===== config.mk =====
export PLATFORM = asap7
export DESIGN_NAME = two_power_mod_arbiter
export DESIGN_NICKNAME = d
export VERILOG_FILES = /design/src/rtl/two_power_mod_pkg.sv /design/src/rtl/rr_pick.sv /design/src/rtl/two_power_mod_arbiter.sv
export SDC_FILE = /design/constraint.sdc
export NUM_CORES = 1
export LEC_CHECK = 0
export BUFFER_PORTS_ARGS = -buffer_cell BUFx4_ASAP7_75t_R
export CORE_AREA = 1 1 66.6 66.8
export CORNER = TC
export CTS_BUF_LIST = BUFx16f_ASAP7_75t_R
export DETAILED_ROUTE_END_ITERATION = 10
export DIE_AREA = 0 0 67.6 67.8
export PLACE_DENSITY = 0.34
export SYNTH_ARGS = -nofsm -noshare
export SYNTH_HDL_FRONTEND = slang
export SYNTH_SLANG_ARGS = --single-unit

===== constraint.sdc =====
# times in ps, capacitances in fF
create_clock -name clk -period 1530 [get_ports clk]
set_input_delay 306 -clock clk [delete_from_list [all_inputs] [get_ports clk]]
set_output_delay 306 -clock clk [all_outputs]
set_load 5 [all_outputs]

===== src/rtl/two_power_mod_pkg.sv =====
// Shared types and helpers for the two_power_mod arbiter family.
package two_power_mod_pkg;

  typedef enum logic [1:0] {
    IDLE   = 2'd0,
    ISSUE  = 2'd1,
    WAIT   = 2'd2,
    RETURN = 2'd3
  } state_e;

  // 2^0 mod m is 1, except that 1 mod 1 collapses to 0; only the LSB can be set.
  function automatic logic bypass_bit(input logic modulus_is_one);
    return ~modulus_is_one;
  endfunction

endpackage


===== src/rtl/rr_pick.sv =====
// Combinational round-robin picker: first asserted req scanning ptr+1, ptr+2, ... modulo N.
module rr_pick #(
  parameter int  N  = 4,
  localparam int IW = (N > 1) ? $clog2(N) : 1
) (
  input  logic [N-1:0]  req,
  input  logic [IW-1:0] ptr,
  output logic          grant_valid,
  output logic [IW-1:0] grant_id
);

  logic [IW-1:0] idx;

  // NOTE: every variable written here gets a default first, so no path can infer a latch.
  always_comb begin
    grant_valid = 1'b0;
    grant_id    = '0;
    idx         = '0;
    for (int i = 1; i <= N; i++) begin
      idx = IW'((int'(ptr) + i) % N);
      if (!grant_valid && req[idx]) begin
        grant_valid = 1'b1;
        grant_id    = idx;
      end
    end
  end

endmodule


===== src/rtl/two_power_mod_arbiter.sv =====
// Round-robin front end sharing one 2^power mod modulus engine among NUM_REQ requesters.
module two_power_mod_arbiter
  import two_power_mod_pkg::*;
#(
  parameter int  NUM_REQ     = 4,
  parameter int  MOD_WIDTH   = 256,
  parameter int  POWER_WIDTH = 32,
  localparam int ID_WIDTH    = $clog2(NUM_REQ)
) (
  input  logic                           clk,
  input  logic                           rst,
  input  logic [NUM_REQ-1:0]             i_valid,
  output logic [NUM_REQ-1:0]             i_ready,
  input  logic [NUM_REQ*MOD_WIDTH-1:0]   i_modulus,
  input  logic [NUM_REQ*POWER_WIDTH-1:0] i_power,
  output logic [NUM_REQ-1:0]             o_valid,
  input  logic [NUM_REQ-1:0]             o_ready,
  output logic [MOD_WIDTH-1:0]           o_out,
  output logic [ID_WIDTH-1:0]            o_id,
  output logic                           e_valid,
  input  logic                           e_ready,
  output logic [MOD_WIDTH-1:0]           e_modulus,
  output logic [POWER_WIDTH-1:0]         e_power,
  input  logic                           r_valid,
  output logic                           r_ready,
  input  logic [MOD_WIDTH-1:0]           r_out
);

  localparam logic [NUM_REQ-1:0] ONE = NUM_REQ'(1);

  state_e                   state_q, state_d;
  logic [ID_WIDTH-1:0]      ptr_q, ptr_d;
  logic [ID_WIDTH-1:0]      id_q, id_d;
  logic [MOD_WIDTH-1:0]     mod_q, mod_d;
  logic [POWER_WIDTH-1:0]   pow_q, pow_d;
  logic [MOD_WIDTH-1:0]     res_q, res_d;

  logic                     grant_valid;
  logic [ID_WIDTH-1:0]      grant_id;
  logic [MOD_WIDTH-1:0]     sel_mod;
  logic [POWER_WIDTH-1:0]   sel_pow;

  rr_pick #(.N(NUM_REQ)) u_pick (
    .req         (i_valid),
    .ptr         (ptr_q),
    .grant_valid (grant_valid),
    .grant_id    (grant_id)
  );

  assign sel_mod = i_modulus[grant_id*MOD_WIDTH +: MOD_WIDTH];
  assign sel_pow = i_power[grant_id*POWER_WIDTH +: POWER_WIDTH];

  always_comb begin
    state_d = state_q;
    ptr_d   = ptr_q;
    id_d    = id_q;
    mod_d   = mod_q;
    pow_d   = pow_q;
    res_d   = res_q;
    i_ready = '0;
    unique case (state_q)
      IDLE: begin
        if (grant_valid) begin
          i_ready = ONE << grant_id;
          id_d    = grant_id;
          mod_d   = sel_mod;
          pow_d   = sel_pow;
          if (sel_pow == '0) begin
            res_d   = MOD_WIDTH'(bypass_bit(sel_mod == MOD_WIDTH'(1)));
            state_d = RETURN;
          end else begin
            state_d = ISSUE;
          end
        end
      end
      ISSUE: if (e_ready) state_d = WAIT;
      WAIT: begin
        if (r_valid) begin
          res_d   = r_out;
          state_d = RETURN;
        end
      end
      RETURN: begin
        // Only the answered requester's ready bit can retire the response.
        if (o_ready[id_q]) begin
          ptr_d   = id_q;
          state_d = IDLE;
        end
      end
      default: state_d = IDLE;
    endcase
  end

  // NOTE: sequential state uses non-blocking assignments so all flops update together at the edge.
  always_ff @(posedge clk or negedge rst) begin
    if (!rst) begin
      state_q <= IDLE;
      ptr_q   <= ID_WIDTH'(NUM_REQ - 1);
      id_q    <= '0;
      mod_q   <= '0;
      pow_q   <= '0;
      res_q   <= '0;
    end else begin
      state_q <= state_d;
      ptr_q   <= ptr_d;
      id_q    <= id_d;
      mod_q   <= mod_d;
      pow_q   <= pow_d;
      res_q   <= res_d;
    end
  end

  assign e_valid   = (state_q == ISSUE);
  assign r_ready   = (state_q == WAIT);
  assign o_valid   = (state_q == RETURN) ? (ONE << id_q) : '0;
  assign o_out     = res_q;
  assign o_id      = id_q;
  assign e_modulus = mod_q;
  assign e_power   = pow_q;

endmodule


==> impl_metrics.yaml, run 1 <==
global_route:
  gr-usage-all-layers: 0.120
  overflow: 0
  grt_pass1_wl_mm: 57.5
  grt_max_degree: 119
  first_global_vias: 49300
placed_design:
  post-dp-hpwl_mm: 40.6
  gp_congestion: 0.641
  portBuffers: 1975
  dpl_worst_slack_ps: 410
critical_path:
  cp-end-kind: "register"
  worstSetupPathType: "in2reg"
  crit_top_cell: "OR4x1"
  crit_arrival_ps: 1117
  cp_max_fo: 73
  worstPathRequired_ps: 1615
  start_kind: "input pin"
  path_cells: "BUFx4, INVx1, AOI211x1, OA21x2, BUFx6f, BUFx6f, AND3x1, OR4x1, OR5x1, OR4x1, OR4x1, OR4x1, OA211x2"
  critPathMaxStageDelay_ps: 96
  crit_path_top_delay_cell: "OA21x2"
clocking:
  htree_num_levels: 2
  cts_resized: 0
  cts_tree: "done"
  cts-root-buf: "BUFx16f"
  hold_buffers: 0
  clock-sinks: 550
  postCtsSetupBuffers: 0
  clkLatencyLatePin_ps: 96
  clkTransAtPathRegs_ps: 17
  ctsLongestPathBuffers: 3
  cts_buffers: 44
routing:
  wire_per_inst_um: 6.65
  routed_wl_mm: 47.9
  route.detailed.drc: 0
  viasPerCell: 7.80
  vias: 56100
  m4_length_mm: 7.51
  drt_iter0_drc: 1335
  dr.pass1.iters: 7
  antenna_left: 0
  dr_wl_m3_mm: 21.0
  drt-m2-wl_mm: 14.7
logic_synthesis:
  ys_seq_elements: 550
  avgSynthCellArea_um2: 0.121
  yosysWarningCount: 1
  syn-cell-area_um2: 506
  synth_seq_area_share: 0.412
  synthArstFlopShare: 1.00
  yosys.cell_types.count: 25
  ys.flop_type: "DFFASRHQNx1"
  syn-instance-count: 4194
timing:
  clock.fmax_ghz: 0.969
  fin_crit_ps: 1032
  rsz0062_at_grt: "false"
  skew_ps: 12.5
  finalMaxSlewViolations: 27
  slew_headroom: -0.0530
  fin_setup_tns_ps: 0
  worstMarginPinSlew_ps: 337
  worst_slack_ps: 498
  hold_viol: 0
  timing.final.crit_share: 0.674
  holdWs_ps: 69.6
  setup_viol: 0
run_status:
  violations: "slew limit"
  status: "finished, violations left"
cells_and_area:
  antennaDiodeCount: 0
  nets: 7851
  drive_gt1_frac: 0.379
  syn2layout_area_growth_pct: 48.4
  fillers: 18600
floorplanning:
  ios: 1976
  initial_utilization: 0.118
  die_w_um: 67.6
  rows: 243
  die_h_um: 67.8
  die_area_um2: 4580
  core_area_um2: 4300
power:
  ir_drop_mv: 1.09
  p_leak_uw: 0.628
  power.total_uw: 3830
  power.density_nw_per_um2: 5100
run:
  drv_cap: 0
min_path:
  min_path_type: "reg2reg"
## Yosys cell counts, drive strengths merged, types with 3 or more instances
cell | instances | area, um2
INV | 556 | 24.3
OA211 | 15 | 1.75
AOI21 | 7 | 0.816
BUF | 408 | 29.8
AND2 | 295 | 25.8
OA21 | 5 | 0.510
OR5 | 33 | 3.85
OAI21 | 7 | 0.816
DFFASRHQN | 550 | 208
AO21 | 545 | 47.7
NOR2 | 5 | 0.437
AO22 | 5 | 0.656
AO211 | 12 | 2.80
NAND2 | 14 | 1.22
OR3 | 5 | 0.437
OR2 | 3 | 0.262
OR4 | 335 | 34.2
AND3 | 1388 | 121
## sequential cells by signal, indices dropped and copies added, names as in the netlist
signal	count
e_modulus	256
e_power	32
o_id	2
o_out	256
ptr_q	2
state_q	2
## report_power, final
group | leakage (uW) | switching [uW] | total, uW | internal [uW]
combinational | 0.515 | 1620 | 2670 | 1050
clock | 0.0258 | 207 | 415 | 208
sequential | 0.0874 | 60.0 | 743 | 683
## per-stage QoR
step	instance area [um2]	instances	util
floorplan	530	4743	-
global placement	732	7112	0.170
detailed placement	732	7112	0.170
CTS	749	7192	0.174
global route	751	7196	0.175
finish	751	7196	0.175
## layout by cell type (no fill, tap or decap), types with 2 or more instances in the layout
master / n
INVx3: 3
BUFx24: 4
AND3x1: 1388
AO21x1: 545
BUFx4: 1974
INVx6: 4
OR5x1: 33
OR3x1: 5
BUFx10: 6
OA211x2: 15
BUFx6f: 24
INVx4: 2
NOR2x1: 5
AO211x2: 12
INVx2: 12
INVx1: 564
BUFx3: 41
DFFASRHQNx1: 550
BUFx16f: 44
OR4x1: 335
INVx5: 3
OR2x2: 3
OA21x2: 5
NAND2x1: 14
AOI21x1: 7
OAI21x1: 7
AND2x2: 295
AO22x1: 5
TIEHIx1: 550
## worst max-delay path, delay by kind of cell
family | cells | cell delay, ps
AND/OR/NAND/NOR | 6 | 314
AO/OA/AOI/OAI | 3 | 208
buffers and inverters | 4 | 178
## cell families (layout without fill, tap and decap cells)
kind of cell    count (synthesis)  after routing  share of synthesized area
other cells                     1            550                  0.0000864
compound gates                600            600                      0.110
simple gates                 2079           2079                      0.371
buf+inv                       964           2686                      0.107
flops                         550            550                      0.412
## area by class of cell
cell class | instances | area, um2 | area share
clock inverter | 36 | 3.53 | 0.00470
tap | 731 | 21.3 | 0.0284
inverter | 556 | 24.3 | 0.0324
timing repair buffer | 2050 | 212 | 0.282
tie | 550 | 24.1 | 0.0320
multi-input combinational | 2679 | 243 | 0.324
sequential | 550 | 208 | 0.278
clock buffer | 44 | 14.1 | 0.0188
## per-layer routing
| metal | part of all wire | GRT usage |
|---|---|---|
| M2 | 0.31 | 0.202 |
| M3 | 0.44 | 0.228 |
| M4 | 0.16 | 0.0962 |
| M5 | 0.097 | 0.0676 |
| M6 | 0.00033 | 0 |
| M7 | 0.000021 | 0 |
## worst paths after layout
check	slack (ps)	end	startpoint	depth (start not counted)
worst max-delay path	498	o_out[0]	i_valid[0]	13
worst min-delay path	70	o_out[171]	o_out[171]	2
worst max register to register	649	o_out[194]	ptr_q[0]	13
worst min register to register	70	o_out[171]	o_out[171]	2
max in group asynchronous	992	e_modulus[205]	rst	5
min in group asynchronous	201	o_out[240]	rst	1
Note: power is estimated with default switching activity, not from simulation.
==> run 2, diff against run 1 <==
Settings changed: ABC_AREA set to 1, CORE_AREA 1 1 66.6 66.8 to 1 1 66.8 67, DIE_AREA 0 0 67.6 67.8 to 0 0 67.8 68, PLACE_DENSITY 0.34 to 0.38.
Clock period 1530 ps to 850 ps, I/O delays scaled along.
==> run 2 against run 1 <==
  * Critical endpoint unchanged
  * Flip-flop and latch count unchanged
  * Critical path depth rose by 11
  * Final cell count is 17% higher
  * Register-to-register slack worse by 610 ps
  * Sequential share of layout area is 4.7 points lower
  * Core utilization rose by 3.4 points
  * The run now ends clean
  * Clock skew decreased by 2.2 ps
==> impl_metrics.yaml, run 2 <==
timing:
  holdWs_ps: 55.6
  timing.final.crit_share: 0.952
  skew_ps: 10.2
  slew_headroom: 0.0685
  rsz0062_at_grt: "false"
  worst_slack_ps: 40.5
  finalMaxSlewViolations: 0
  worstMarginPinSlew_ps: 298
  clock.fmax_ghz: 1.24
  hold_viol: 0
  setup_viol: 0
  fin_crit_ps: 810
cells_and_area:
  nets: 9064
  final_area_um2: 903
  layout_common_cells: "1974 x BUFx4, 970 x NAND2x1, 691 x NOR2x1"
  drive_gt1_frac: 0.297
  regArea_um2: 208
  multi_input_area_um2: 374
  layout.cells.most_common: "BUFx4"
  syn2layout_area_growth_pct: 40.2
  fin_util: 0.208
  antennaDiodeCount: 0
  fillers: 19400
logic_synthesis:
  synthArstFlopShare: 1.00
  syn-instance-count: 5295
  netlist_top_cells_area: "DFFASRHQNx1 32%, NAND2x1 13%, OAI21x1 12%, AOI21x1 9.5%, NOR2x1 9.4%"
  synth_seq_area_share: 0.324
  ys.flop_type: "DFFASRHQNx1"
  yosysTopAreaCell: "DFFASRHQNx1"
  syn-cell-area_um2: 644
  post-synth-top-count-cell: "NAND2x1"
  ys_seq_elements: 550
  avgSynthCellArea_um2: 0.122
  synth_top_area_share: 0.324
  yosys.cell_types.count: 30
  yosysWarningCount: 1
  synthTopCellsByCount: "970 x NAND2x1, 691 x NOR2x1, 647 x OAI21x1"
min_path:
  min_path_type: "reg2reg"
routing:
  antenna_left: 0
  drt_iter0_drc: 949
  routed_wl_mm: 43.9
  route.detailed.drc: 0
  wire_per_inst_um: 5.22
  viasPerCell: 7.24
  dr.pass1.iters: 7
  vias: 60900
clocking:
  htree_num_levels: 2
  hold_buffers: 0
  cts-root-buf: "BUFx16f"
  cts_resized: 0
  ctsLongestPathBuffers: 3
  clkLatencyLatePin_ps: 99
  cts_buffers: 43
  cts_tree: "done"
  postCtsSetupBuffers: 0
  clock-sinks: 550
  clkTransAtPathRegs_ps: 16
placed_design:
  placed_cell_area_um2: 882
  post-dp-hpwl_mm: 37.9
  gp_congestion: 0.626
  portBuffers: 1975
  dpl_worst_slack_ps: -31.4
global_route:
  grt_max_degree: 113
  gr-usage-all-layers: 0.110
  grt_use_m3: 0.203
  overflow: 0
  gr-usage-m2: 0.216
  top_usage_layer: "M2"
  grt_pass1_wl_mm: 54.6
  first_global_vias: 55300
  use_m4: 0.0585
critical_path:
  cp-end-kind: "register"
  path_cells: "BUFx3, INVx4, NOR2x1, NOR2x1, NOR2x2, NAND2x1, NOR2x1, NAND2x1, NAND2x1, NOR2x1, BUFx6f, BUFx3, BUFx6f, AOI21x1, NOR2x1, NAND2x1, NOR2x1, NAND2x1, NOR2x1, NAND2x1, NOR2x1, NAND2x1, OAI21x1, AOI21x1"
  crit_arrival_ps: 887
  critPathBufInv: 5
  critPathMaxStageDelay_ps: 56
  cp_max_fo: 34
  crit_top_cell: "NOR2x1"
  cp_top_family: "simple AND/OR/NAND/NOR gates"
  crit_path_top_delay_cell: "AOI21x1"
  start_kind: "register"
  worstPathRequired_ps: 927
  worstSetupPathType: "reg2reg"
floorplanning:
  ios: 1976
  rows: 244
  core_area_um2: 4330
  initial_utilization: 0.149
  die_w_um: 67.8
  die_h_um: 68
  die_area_um2: 4610
run:
  drv_cap: 0
run_status:
  status: "completed"
[run 2: cell count changes after synthesis, moves of 202 or more]
| cell | previous run | this run |
|---|---|---|
| AND2x2 | 295 | 10 |
| NAND3x1 | 0 | 202 |
| AND3x1 | 1388 | 281 |
| NAND2x1 | 14 | 970 |
| NOR2x1 | 5 | 691 |
| OAI21x1 | 7 | 647 |
| AO21x1 | 545 | 295 |
| AOI21x1 | 7 | 522 |
| OR4x1 | 335 | 0 |
[run 2: layout make-up]
cell class,instances,share of cell area
clock inverters,31,0.00442
flip-flops and latches,550,0.231
inverters,639,0.0312
clock buffers,43,0.0153
multi-input cells,3678,0.414
tie cells,550,0.0266
repair buffers,2182,0.253
well taps,734,0.0237
[run 2: final timing paths]
check,start,endpoint,slack (ps),cells past startpoint
worst min-delay path,o_out[9],o_out[9],56,1
worst max-delay path,ptr_q[0],o_out[0],40,24
max in group asynchronous,rst,ptr_q[1],510,4
min in group asynchronous,rst,o_out[248],82,2
worst max register to register,ptr_q[0],o_out[0],40,24
worst min register to register,o_out[9],o_out[9],56,1
[run 2: cell families after synthesis]
group | after synthesis | share of synthesized area
DFF | 550 | 0.324
AOI/OAI and AO/OA | 1510 | 0.262
buffers and inverters | 1066 | 0.0953
xor gates and xnor gates | 2 | 0.000498
other | 1 | 0.0000679
and+or+nand+nor | 2166 | 0.318
[run 2: per-layer routing]
metal,vias to the layer above,share of wire,routed length [um]
M1,21000,-,-
M2,34300,0.35,15300
M3,4224,0.43,19000
M4,1366,0.12,5070
M5,20,0.10,4580
M6,4,0.00057,25
M7,-,0,0
[run 2: stage by stage]
| step | cells | setup TNS [ps] |
|---|---|---|
| 6_report | 8407 | 0 |
| 5_1_grt | 8407 | 0 |
| 4_1_cts | 8399 | 0 |
| 3_5_place_dp | 8325 | -31.4 |
| 3_3_place_gp | 8325 | -37.3 |
| 2_1_floorplan | 5844 | 0 |
Power of run 2 is not shown: default switching activity piles up to over one toggle a cycle in this logic, so the estimate is an artifact.
